### config.mk
export PLATFORM = ihp-sg13g2
export DESIGN_NAME = alu_seq
export DESIGN_NICKNAME = d
export VERILOG_FILES = /design/src/rtl/alu_seq.sv
export SDC_FILE = /design/constraint.sdc
export NUM_CORES = 1
export LEC_CHECK = 0
export BUFFER_PORTS_ARGS = -buffer_cell sg13g2_buf_4
export CORE_AREA = 25 25 375 378
export CTS_BUF_LIST = sg13g2_buf_8
export CTS_CLUSTER_DIAMETER = 50
export CTS_CLUSTER_SIZE = 6
export DETAILED_ROUTE_END_ITERATION = 16
export DIE_AREA = 0 0 400 403
export SETUP_SLACK_MARGIN = 0.2
export SYNTH_ARGS = -nofsm -noshare
export SYNTH_HDL_FRONTEND = slang
export SYNTH_SLANG_ARGS = --single-unit
### constraint.sdc
create_clock -name clk -period 4.9 [get_ports clk]
set_input_delay 0.245 -clock clk [delete_from_list [all_inputs] [get_ports clk]]
set_output_delay 0.245 -clock clk [all_outputs]
set_load 0.01 [all_outputs]
### src/rtl/alu_seq.sv
// rtl/alu_seq.sv - WIDTH-bit ALU with operand conditioning, shift-add multiply and valid/ready handshake
module alu_seq #(
  parameter int WIDTH  = 64,
  parameter bit MUL_EN = 1'b1
) (
  input  logic             clk,
  input  logic             rst_n,
  input  logic             in_valid,
  output logic             in_ready,
  input  logic [WIDTH-1:0] a,
  input  logic [WIDTH-1:0] b,
  input  logic             a_inv,
  input  logic             b_inv,
  input  logic             cin,
  input  logic [2:0]       op,
  output logic             out_valid,
  input  logic             out_ready,
  output logic [WIDTH-1:0] result,
  output logic             zero,
  output logic             cout,
  output logic             overflow
);

  localparam int CNT_W = $clog2(WIDTH);

  localparam logic [2:0] OP_AND = 3'b000;
  localparam logic [2:0] OP_OR  = 3'b001;
  localparam logic [2:0] OP_ADD = 3'b010;
  localparam logic [2:0] OP_SLT = 3'b011;
  localparam logic [2:0] OP_MUL = 3'b100;

  typedef enum logic [1:0] {
    IDLE = 2'b00,
    BUSY = 2'b01,
    DONE = 2'b10
  } state_t;

  state_t             state_q, state_d;
  logic [WIDTH-1:0]   result_q, result_d;
  logic               zero_q, zero_d;
  logic               cout_q, cout_d;
  logic               ovf_q, ovf_d;
  logic [2*WIDTH-1:0] acc_q, acc_d;
  logic [WIDTH-1:0]   mcand_q, mcand_d;
  logic [CNT_W-1:0]   cnt_q, cnt_d;

  logic [WIDTH-1:0]   a_c;
  logic [WIDTH-1:0]   b_c;
  logic [WIDTH:0]     sum_w;
  logic               add_ovf;
  logic               is_mul;
  logic               accept;
  logic [WIDTH-1:0]   sc_result;
  logic               sc_cout;
  logic               sc_ovf;
  logic [WIDTH:0]     mul_sum;
  logic [2*WIDTH-1:0] acc_step;

  // Conditioned operands and the shared adder used by ADD and SLT
  assign a_c     = a_inv ? ~a : a;
  assign b_c     = b_inv ? ~b : b;
  assign sum_w   = {1'b0, a_c} + {1'b0, b_c} + {{WIDTH{1'b0}}, cin};
  assign add_ovf = (a_c[WIDTH-1] == b_c[WIDTH-1]) & (sum_w[WIDTH-1] != a_c[WIDTH-1]);

  // With MUL disabled the MUL code falls through to the reserved single-cycle path
  assign is_mul = (op == OP_MUL) & (MUL_EN != 1'b0);

  assign in_ready = (state_q == IDLE) | ((state_q == DONE) & out_ready);
  assign accept   = in_valid & in_ready;

  // One shift-add step: add the multiplicand into the high half when the
  // current multiplier bit (acc LSB) is set, then shift the whole accumulator right
  assign mul_sum  = {1'b0, acc_q[2*WIDTH-1:WIDTH]} + (acc_q[0] ? {1'b0, mcand_q} : {(WIDTH+1){1'b0}});
  assign acc_step = {mul_sum, acc_q[WIDTH-1:1]};

  // Single-cycle operation results, including reserved codes
  always_comb begin
    sc_result = '0;
    sc_cout   = 1'b0;
    sc_ovf    = 1'b0;
    case (op)
      OP_AND: sc_result = a_c & b_c;
      OP_OR:  sc_result = a_c | b_c;
      OP_ADD: begin
        sc_result = sum_w[WIDTH-1:0];
        sc_cout   = sum_w[WIDTH];
        sc_ovf    = add_ovf;
      end
      OP_SLT: begin
        sc_result = {{(WIDTH-1){1'b0}}, sum_w[WIDTH-1] ^ add_ovf};
        sc_cout   = sum_w[WIDTH];
        sc_ovf    = add_ovf;
      end
      default: begin
        sc_result = '0;
        sc_cout   = 1'b0;
        sc_ovf    = 1'b0;
      end
    endcase
  end

  // Next-state and datapath update: accept, multiply iteration, drain
  always_comb begin
    state_d  = state_q;
    result_d = result_q;
    zero_d   = zero_q;
    cout_d   = cout_q;
    ovf_d    = ovf_q;
    acc_d    = acc_q;
    mcand_d  = mcand_q;
    cnt_d    = cnt_q;
    case (state_q)
      IDLE, DONE: begin
        if ((state_q == DONE) && out_ready) begin
          state_d = IDLE;
        end
        if (accept) begin
          if (is_mul) begin
            state_d = BUSY;
            acc_d   = {{WIDTH{1'b0}}, b_c};
            mcand_d = a_c;
            cnt_d   = '0;
          end else begin
            state_d  = DONE;
            result_d = sc_result;
            zero_d   = (sc_result == '0);
            cout_d   = sc_cout;
            ovf_d    = sc_ovf;
          end
        end
      end
      BUSY: begin
        acc_d = acc_step;
        cnt_d = cnt_q + 1'b1;
        if (cnt_q == CNT_W'(WIDTH - 1)) begin
          state_d  = DONE;
          result_d = acc_step[WIDTH-1:0];
          zero_d   = (acc_step[WIDTH-1:0] == '0);
          cout_d   = 1'b0;
          ovf_d    = |acc_step[2*WIDTH-1:WIDTH];
        end
      end
      default: state_d = IDLE;
    endcase
  end

  // State and output registers; reset aborts any multiply in progress
  always_ff @(posedge clk or negedge rst_n) begin
    if (!rst_n) begin
      state_q  <= IDLE;
      result_q <= '0;
      zero_q   <= 1'b0;
      cout_q   <= 1'b0;
      ovf_q    <= 1'b0;
      acc_q    <= '0;
      mcand_q  <= '0;
      cnt_q    <= '0;
    end else begin
      state_q  <= state_d;
      result_q <= result_d;
      zero_q   <= zero_d;
      cout_q   <= cout_d;
      ovf_q    <= ovf_d;
      acc_q    <= acc_d;
      mcand_q  <= mcand_d;
      cnt_q    <= cnt_d;
    end
  end

  assign out_valid = (state_q == DONE);
  assign result    = result_q;
  assign zero      = zero_q;
  assign cout      = cout_q;
  assign overflow  = ovf_q;

endmodule
## Word-level counts from Yosys, hierarchy flattened

Cells that the tools add are included.

| cells by class | value |
|---|---|
| add/subtract/negate cells | 4 |
| equal/unequal tests | 14 |
| multiplexer cells | 33 |
| bitwise operators | 9 |
| reductions and logical operators | 13 |

Operator list:

| cell | count |
|---|---|
| two-way mux 64 bit | 6 |
| two-way mux 128 bit | 2 |
| one-hot mux 128 bit (2 select lines) | 1 |
| one-hot mux 64 bit (4 select lines) | 1 |
| adder 64 x 64 -> 65 bit | 2 |
| zero test 64 bit | 2 |
| inverter 64 bit | 2 |
| one-hot mux 64 bit (2 select lines) | 1 |
| adder 65 x 1 -> 65 bit | 1 |
| bitwise AND 64 bit | 1 |
| bitwise OR 64 bit | 1 |
| OR reduction 64 bit | 1 |
| two-way mux 6 bit | 2 |
| one-hot mux 6 bit (2 select lines) | 1 |
| two-way mux 1 bit | 11 |
| two-way mux 2 bit | 4 |
| inequality test 2 bit, second input constant | 4 |
| adder 6 x 1 -> 6 bit, second input constant | 1 |
| == test 3 x 2 -> 1 bit, second input constant | 2 |
| == test 6 bit, second input constant | 1 |
| one-hot mux 1 bit (2 select lines) | 3 |
| AND reduction 3 bit | 2 |
| one-hot mux 2 bit (2 select lines) | 1 |
| AND reduction 4 bit | 1 |
| 16 further kinds | 19 |

| storage, ports and cells | value |
|---|---|
| flip-flop bits (word level) | 267 |
| bits of input ports | 138 |
| output and inout bits | 69 |
| word-level logic and storage cells | 81 |

## Longest topological paths before layout

Gate-level depths: netlist of the first run.

| depth | value |
|---|---|
| word-level depth | 12 |
| depth in mapped cells | 29 |
| mapped depth without buffers | 19 |

## Worst setup path after synthesis of the first run

Ideal clock, no wire load.

| timing path | value |
|---|---|
| path kind | in2reg |
| from | input a_inv |
| to | register zero_q (netlist: zero) |
| setup time | 0.117 ns |
| arrival | 3.156 ns |
| data required time | 4.783 ns |
| path slack | 1.627 ns |
| stages | 26 |
| path buffers | 9 |
| cell sequence | buf_8 -> buf_16 -> buf_16 -> buf_16 -> xor2_1 -> a221oi_1 -> and3_1 -> buf_1 -> nor3_1 -> a221oi_1 -> buf_2 -> o21ai_1 -> buf_2 -> buf_4 -> or2_1 -> buf_2 -> a21o_1 -> a221oi_1 -> and4_1 -> nand4_1 -> nor4_1 -> nand4_1 -> nor4_1 -> nand4_1 -> nor4_2 -> a21o_1 |

| on the way | value |
|---|---|
| longest elaborated chain between the ends | 11 |
| elaborated cells between the ends (all ways) | 14 |
| classes of those cells | add/sub: 2; eq/ne: 2; mux: 5; bitwise: 4; reduce/logical: 1 |

RTL lines:

| element | line | text |
|---|---|---|
| start: declaration | 12 | `input logic a_inv,` |
| two-way mux 64 bit (*) | 60 | `assign a_c = a_inv ? ~a : a;` |
| adder 64 x 64 -> 65 bit | 62 | `assign sum_w = {1'b0, a_c} + {1'b0, b_c} + {{WIDTH{1'b0}}, cin};` |
| adder 65 x 1 -> 65 bit | 62 |  |
| inequality test 1 bit | 63 | `assign add_ovf = (a_c[WIDTH-1] == b_c[WIDTH-1]) & (sum_w[WIDTH-1] != a_c[WIDTH-1]);` |
| bitwise AND 1 bit | 63 |  |
| bitwise XOR 1 bit | 90 | `sc_result = {{(WIDTH-1){1'b0}}, sum_w[WIDTH-1] ^ add_ovf};` |
| one-hot mux 64 bit (4 select lines) (*) | 81 | `case (op)` |
| zero test 64 bit (*) | 126 | `zero_d = (sc_result == '0);` |
| two-way mux 1 bit (*) | 118 | `if (is_mul) begin` |
| two-way mux 1 bit (*) | 117 | `if (accept) begin` |
| one-hot mux 1 bit (2 select lines) (*) | 112 | `case (state_q)` |
| end signal: assignment | 161 | `zero_q <= zero_d;` |
| end: declaration | 40 | `logic zero_q, zero_d;` |

Mark *: on every way between the ends. The rest lies on a longest branch, timed or not. The select of a mux whose other input is x is not followed.
A chain may end at the register's enable or synchronous reset.

## Final worst setup path of the first run

Same ends and word-level chain as after synthesis.

==> results of run 1 <==
[routing by layer]
metal | vias to the layer above | track usage [%] | wire, µm
Metal5 | - | 0 | 256
Metal4 | 25 | 0.222 | 8420
Metal3 | 1149 | 19.9 | 70400
Metal2 | 14919 | 26.4 | 67400
Metal1 | 15822 | - | -
[flip-flops by register name, indices dropped and copies added, names as in the netlist]
name	flops
mcand_q	64
acc_q	128
state_q	2
cnt_q	6
zero	1
result	64
overflow	1
cout	1
[worst reg2reg max path: stages (launching register included)]
cell and delay [ps]:
dfrbpq_1 190, buf_1 200, buf_1 220, buf_1 200, buf_1 150, buf_1 190
buf_1 170, buf_1 170, buf_1 210, buf_1 210, buf_1 210, buf_1 200
o21ai_1 80, nand3_1 60, o21ai_1 70, nand2b_1 80, a21oi_1 110, a221oi_1 270
a21oi_1 80, nor3_1 250, nand3b_1 140, nand4_1 150, or3_1 180, o21ai_1 100
nand3_1 80
[area by class of cell]
cell class / instances / area (µm²)
timing repair buffer: 643 / 6210
clock inverter: 15 / 114
multi-input combinational: 3519 / 35400
sequential: 267 / 13100
clock buffer: 71 / 1670
fill: 7685 / 65700
inverter: 131 / 715
[Yosys cell counts, types with 76 or more instances]
master / number
and2_1: 103
or2_1: 77
nor2b_1: 138
buf_1: 506
nor3_1: 84
a21o_1: 89
a22oi_1: 180
o21ai_1: 566
dfrbpq_1: 267
a21oi_1: 311
nor2_1: 343
xor2_1: 169
nand2_1: 487
nand2b_1: 107
buf_2: 76
nand3_1: 219
xnor2_1: 253
inv_1: 130
a221oi_1: 94
[power groups by stage]
stage | clock (W) | sequential, W | combinational (W)
2_1_floorplan | 0 | 0.00422 | 0.00351
3_3_place_gp | 0 | 0.00463 | 0.00425
3_5_place_dp | 0 | 0.00463 | 0.00429
4_1_cts | 0.00177 | 0.00462 | 0.00431
5_1_grt | 0.00187 | 0.00470 | 0.00482
6_report | 0.00178 | 0.00462 | 0.00437
[path summary, 6_finish.rpt]
check,to,slack [ps],cells after the start
worst max-delay path,zero$_DFFE_PN0P_,600,25
worst max register to register,overflow$_DFFE_PN0P_,810,24
worst min-delay path,mcand_q[45]$_DFFE_PN0P_,190,1
max in group asynchronous,result[41]$_DFFE_PN0P_,3570,5
min in group clk,state_q[1]$_DFFE_PN0P_,190,3
worst min register to register,mcand_q[53]$_DFFE_PN0P_,280,2
[stage by stage]
step | hold WS, ps | instance area [µm²] | setup slack, ps | total power, W | util (%)
final | 186 | 57200 | 604 | 0.0108 | 46.6
after global routing | 145 | 57200 | 367 | 0.0114 | 46.6
after CTS | 135 | 57200 | 712 | 0.0107 | 46.6
after detailed placement | 279 | 55400 | 344 | 0.00892 | 45.1
after global placement | 274 | 55400 | 414 | 0.00888 | 45.1
after floorplan | 270 | 54700 | 1630 | 0.00773 | -
[cells by family (layout without fill, tap and decap cells)]
| logic type | count (synthesis) | after routing |
|---|---|---|
| simple gates | 1794 | 1794 |
| compound gates | 1245 | 1245 |
| buf+inv | 772 | 860 |
| xor+xnor | 422 | 422 |
| flops | 267 | 267 |
| mux | 58 | 58 |
==> impl_metrics.tcl, run 1 <==
set metrics [dict create \
    synth.net_count 4696 \
    syn_area_um2 54700 \
    drc 0 \
    start_util_pct 44.5 \
    track_usage_pct 11.5 \
    grt_first_pass_wirelength_um 218000 \
    power.density_nw_per_um2 188 \
    rsz0062_at_grt "no" \
    crit_path_end_kind "flip-flop" \
    cts-root-buf "buf_8" \
    finClkSkew_ps 15.1 \
    drive_gt1_share_pct 6.82 \
    diodes 0 \
    overflow 0 \
    crit_buf_inv 7 \
    final_nets 4762 \
    required_ps 5100 \
    core-area_um2 123000 \
    period_share_pct 87.7 \
    finalMaxSlewViolations 0 \
    yosysTopAreaCell "dfrbpq_1" \
    path_max_fanout 8 \
    routed_wl_um 146000 \
    crit_type "primary input to flip-flop" \
    cts-resized-gates 0 \
    yosys_warnings 1 \
    ant_nets 0 \
    ir_worst_vdd_uv 10700 \
    cp_top_family "simple AND/OR/NAND/NOR gates" \
    rows 93 \
    vias 31915 \
    cp-start-kind "primary input" \
    io_buffer_count 206 \
    hold_viol 0 \
    postCtsSetupBuffers 0 \
    drtIter0Drc 2314 \
    clock_path_buffers 3 \
    fin_crit_ps 4300 \
    gp_congestion 0.546 \
    maxCapViolCount 0 \
    cts_tree "built" \
    mostFrequentLayoutCells "o21ai_1 (566), nand2_1 (487), buf_1 (426)" \
    seqPwrFrac_pct 42.9 \
    die_y_um 403 \
    hpwl_um 121000 \
    synth-xor-area-share_pct 11.2 \
    crit_slowest_cell "xnor2_1" \
    num_tap_cells 0 \
    dr.pass1.iters 5 \
    numCtsBuffers 62 \
    grt_pass1_vias 30678 \
    drt-wirelength-per-cell_um 31.5 \
    outcome "completed" \
    area_growth_pct 4.55 \
    cts_num_sinks 267 \
    fin_tns_setup_ps 0 \
    synth_cell_type_count 41 \
    ios 207 \
    p_int_w 0.00684 \
    p_comb_share_pct 40.6 \
    synth_seq_cells 267 \
    final_common_cell "o21ai_1" \
    antenna_found_initial 0 \
    htreeDepth 3 \
    hold_buffers 0 \
    synth_compound_area_share_pct 22.8 \
    cpPeakStageDelay_ps 300 \
    synthCells 4558 \
    worst_pin_slew_ps 752 \
    crit_start "a_inv" \
    synth_comb_area_leader "simple AND/OR/NAND/NOR gates" \
    clk_pin_slew_ps 30 \
    reg2reg_from "acc_q[0]$_DFFE_PN0P_" \
    p_leak_nw 4350 \
    net-switching-power_w 0.00393 \
    synth_mux_area_share_pct 2.29 \
    fmax_mhz 233 \
    synthFlopType "dfrbpq_1" \
    netlist.area_leader.share_pct 23.9 \
    cp_common_cell "buf_2" \
    worstSkewPairLatency_ps 330 \
    final_cells 4646 \
    avgViaCountPerCell 6.87 \
    syn_area_per_cell_um2 12.0 \
    dp_cells 4560 \
    hold_class "primary input to asynchronous set/reset pin" \
    synth_area_leaders "dfrbpq_1 (24%), o21ai_1 (9.4%), buf_1 (6.7%)" \
    drv_fanout 0 \
    max-slew-margin-rel_pct 70.0 \
    die_w_um 400 \
    die_area_um2 161000 \
    setup_violations 0 \
    synth-seq-area-share_pct 23.9 \
    clkPwrFrac_pct 16.5 \
    p_sw_share_pct 36.5 \
    grt_max_degree 9 \
    worstPathArrival_ps 4500 \
    synth-simple-area-share_pct 28.4 \
]
Power figures use the tool's default switching activity.
==> run 2, diff against run 1 <==
Settings changed: BUFFER_PORTS_ARGS -buffer_cell sg13g2_buf_4 to not set, DONT_BUFFER_PORTS set to 1, GPL_ROUTABILITY_DRIVEN set to 0.
==> run 2 against run 1 <==
Critical endpoint is now overflow$_DFFE_PN0P_. Final cell count is 6.5% lower. Global-route usage fell by 0.20 points. Hold slack got worse by 150 ps. Die area unchanged. Critical path depth fell by 1. Clock power up 20%. Sequential cell count stayed put. The run now ends with fanout limit unresolved.
==> impl_metrics.tcl, run 2 (synthesis gave the netlist of run 1 again) <==
set metrics [dict create \
    ir_worst_vdd_uv 5770 \
    track_usage_pct 11.3 \
    io_buffer_count 0 \
    p_leak_nw 4510 \
    cp_top_family "buffers and inverters" \
    fmax_mhz 243 \
    ff2ff_path_depth 24 \
    cp_common_cell "buf_1" \
    die_y_um 403 \
    hold_class "primary input to flip-flop" \
    fillerInstances 7819 \
    drtIter0Drc 2325 \
    drt-wirelength-per-cell_um 33.0 \
    num_tap_cells 0 \
    ant_nets 0 \
    reg2reg_from "acc_q[0]$_DFFE_PN0P_" \
    max-slew-margin-rel_pct 69.7 \
    dr_wl_metal3_um 69800 \
    fin_tns_setup_ps 0 \
    clock_path_buffers 3 \
    ios 207 \
    grt_pass1_vias 29227 \
    reg2reg_to "overflow$_DFFE_PN0P_" \
    rrSetupSlack_ps 780 \
    core-area_um2 123000 \
    drive_gt1_share_pct 2.83 \
    rows 93 \
    utilization_pct 43.8 \
    maxCapViolCount 0 \
    top_register "acc_q" \
    cts_num_sinks 267 \
    postCtsSetupBuffers 0 \
    finalMaxSlewViolations 0 \
    power.density_nw_per_um2 200 \
    holdPathEnd "cout$_DFFE_PN0P_" \
    area_growth_pct -1.69 \
    period_share_pct 84.1 \
    rsz0062_at_grt "no" \
    final_nets 4448 \
    setup_violations 0 \
    wl_metal4_um 8070 \
    outcome "finished, violations left" \
    htreeDepth 4 \
    die_w_um 400 \
    grt_max_degree 268 \
    crit_type "flip-flop to flip-flop" \
    largest_reg_flops 128 \
    path_max_fanout 8 \
    cp-start-kind "flip-flop" \
    dr.pass1.iters 5 \
    crit_path_end_kind "flip-flop" \
    start_util_pct 44.5 \
    grt_first_pass_wirelength_um 213000 \
    cts-root-buf "buf_8" \
    required_ps 5130 \
    vias 30901 \
    finClkSkew_ps 16.2 \
    cpPeakStageDelay_ps 290 \
    path_cells "buf_1 -> buf_1 -> buf_1 -> buf_1 -> buf_1 -> buf_1 -> buf_1 -> buf_1 -> o21ai_1 -> nand3_1 -> o21ai_1 -> nand3_1 -> a21oi_1 -> o21ai_1 -> nand2b_1 -> a21oi_1 -> a221oi_1 -> a21oi_1 -> nor3_1 -> nand3b_1 -> nand4_1 -> or3_1 -> o21ai_1 -> nand3_1" \
    hpwl_um 114000 \
    drc 0 \
    cts-resized-gates 0 \
    mostFrequentLayoutCells "o21ai_1 (566), nand2_1 (487), nor2_1 (343)" \
    fin_crit_ps 4120 \
    worstSkewPairLatency_ps 370 \
    holdPathStages 2 \
    metal2_length_um 65500 \
    antenna_found_initial 0 \
    min_from "op[1]" \
    worst_pin_slew_ps 759 \
    hold_viol 0 \
    routed_wl_um 144000 \
    die_area_um2 161000 \
    clk_pin_slew_ps 30 \
    overflow 0 \
    crit_buf_inv 8 \
    avgViaCountPerCell 7.11 \
    drv_fanout 1 \
    crit_slowest_cell "a221oi_1" \
    worstPathArrival_ps 4350 \
    numCtsBuffers 74 \
    final_common_cell "o21ai_1" \
    cts_tree "built" \
    violations "fanout limit" \
    finalPower_w 0.0108 \
]
run 2: cell count changes in the layout (fill, tap and decap cells not counted), sizes merged:
cell / before / now
inv: 146 / 153
antennanp: 0 / 1
buf: 714 / 405
dlygate4sd3: 0 / 1
run 2: area by class of cell:
cell class              instances  area, µm²  share of cell area (%)
repair buffers                317       2320                    4.31
multi-input cells            3519      35400                    65.8
diodes                          1       5.44                  0.0101
clock inverters                22        167                   0.310
flip-flops and latches        267      13100                    24.3
inverters                     131        715                    1.33
clock buffers                  89       2100                    3.90
run 2: worst max path at each step:
stage / startpoint / to / slack [ps] / cells past startpoint
6_report: acc_q[0]$_DFFE_PN0P_ / overflow$_DFFE_PN0P_ / 780 / 24
5_1_grt: a_inv / zero$_DFFE_PN0P_ / 460 / 20
4_1_cts: acc_q[0]$_DFFE_PN0P_ / overflow$_DFFE_PN0P_ / 850 / 24
3_5_place_dp: b_inv / zero$_DFFE_PN0P_ / 530 / 20
3_3_place_gp: a_inv / zero$_DFFE_PN0P_ / 550 / 20
2_1_floorplan: a_inv / zero$_DFFE_PN0P_ / 1630 / 26
run 2: per-stage QoR:
step	worst slack, ps	hold WS [ps]	area, µm²	instances
after CTS	850	21.9	53800	4345
final	778	41.3	53800	4346
after global routing	459	29.4	53800	4345
after floorplan	1630	270	54700	4558
after global placement	550	272	51500	4233
after detailed placement	530	278	51500	4233
run 2: report_power, final:
group / switching [W] / internal (W)
Clock: 0.000781 / 0.00135
Sequential: 0.000667 / 0.00402
Combinational: 0.00240 / 0.00155
run 2: timing repair:
action                     4_1_cts  5_1_grt
hold endpoints to repair         1        0
hold buffers                     1        0
setup endpoints to repair        0        0
run 2: layer usage:
layer   GRT usage, %  share of wire (%)  vias to the layer above
Metal4         0.379                5.6                       23
Metal2          25.5                 46                    14515
Metal1             -                  -                    15204
Metal3          19.8                 49                     1159
Metal5             0              0.091                        -
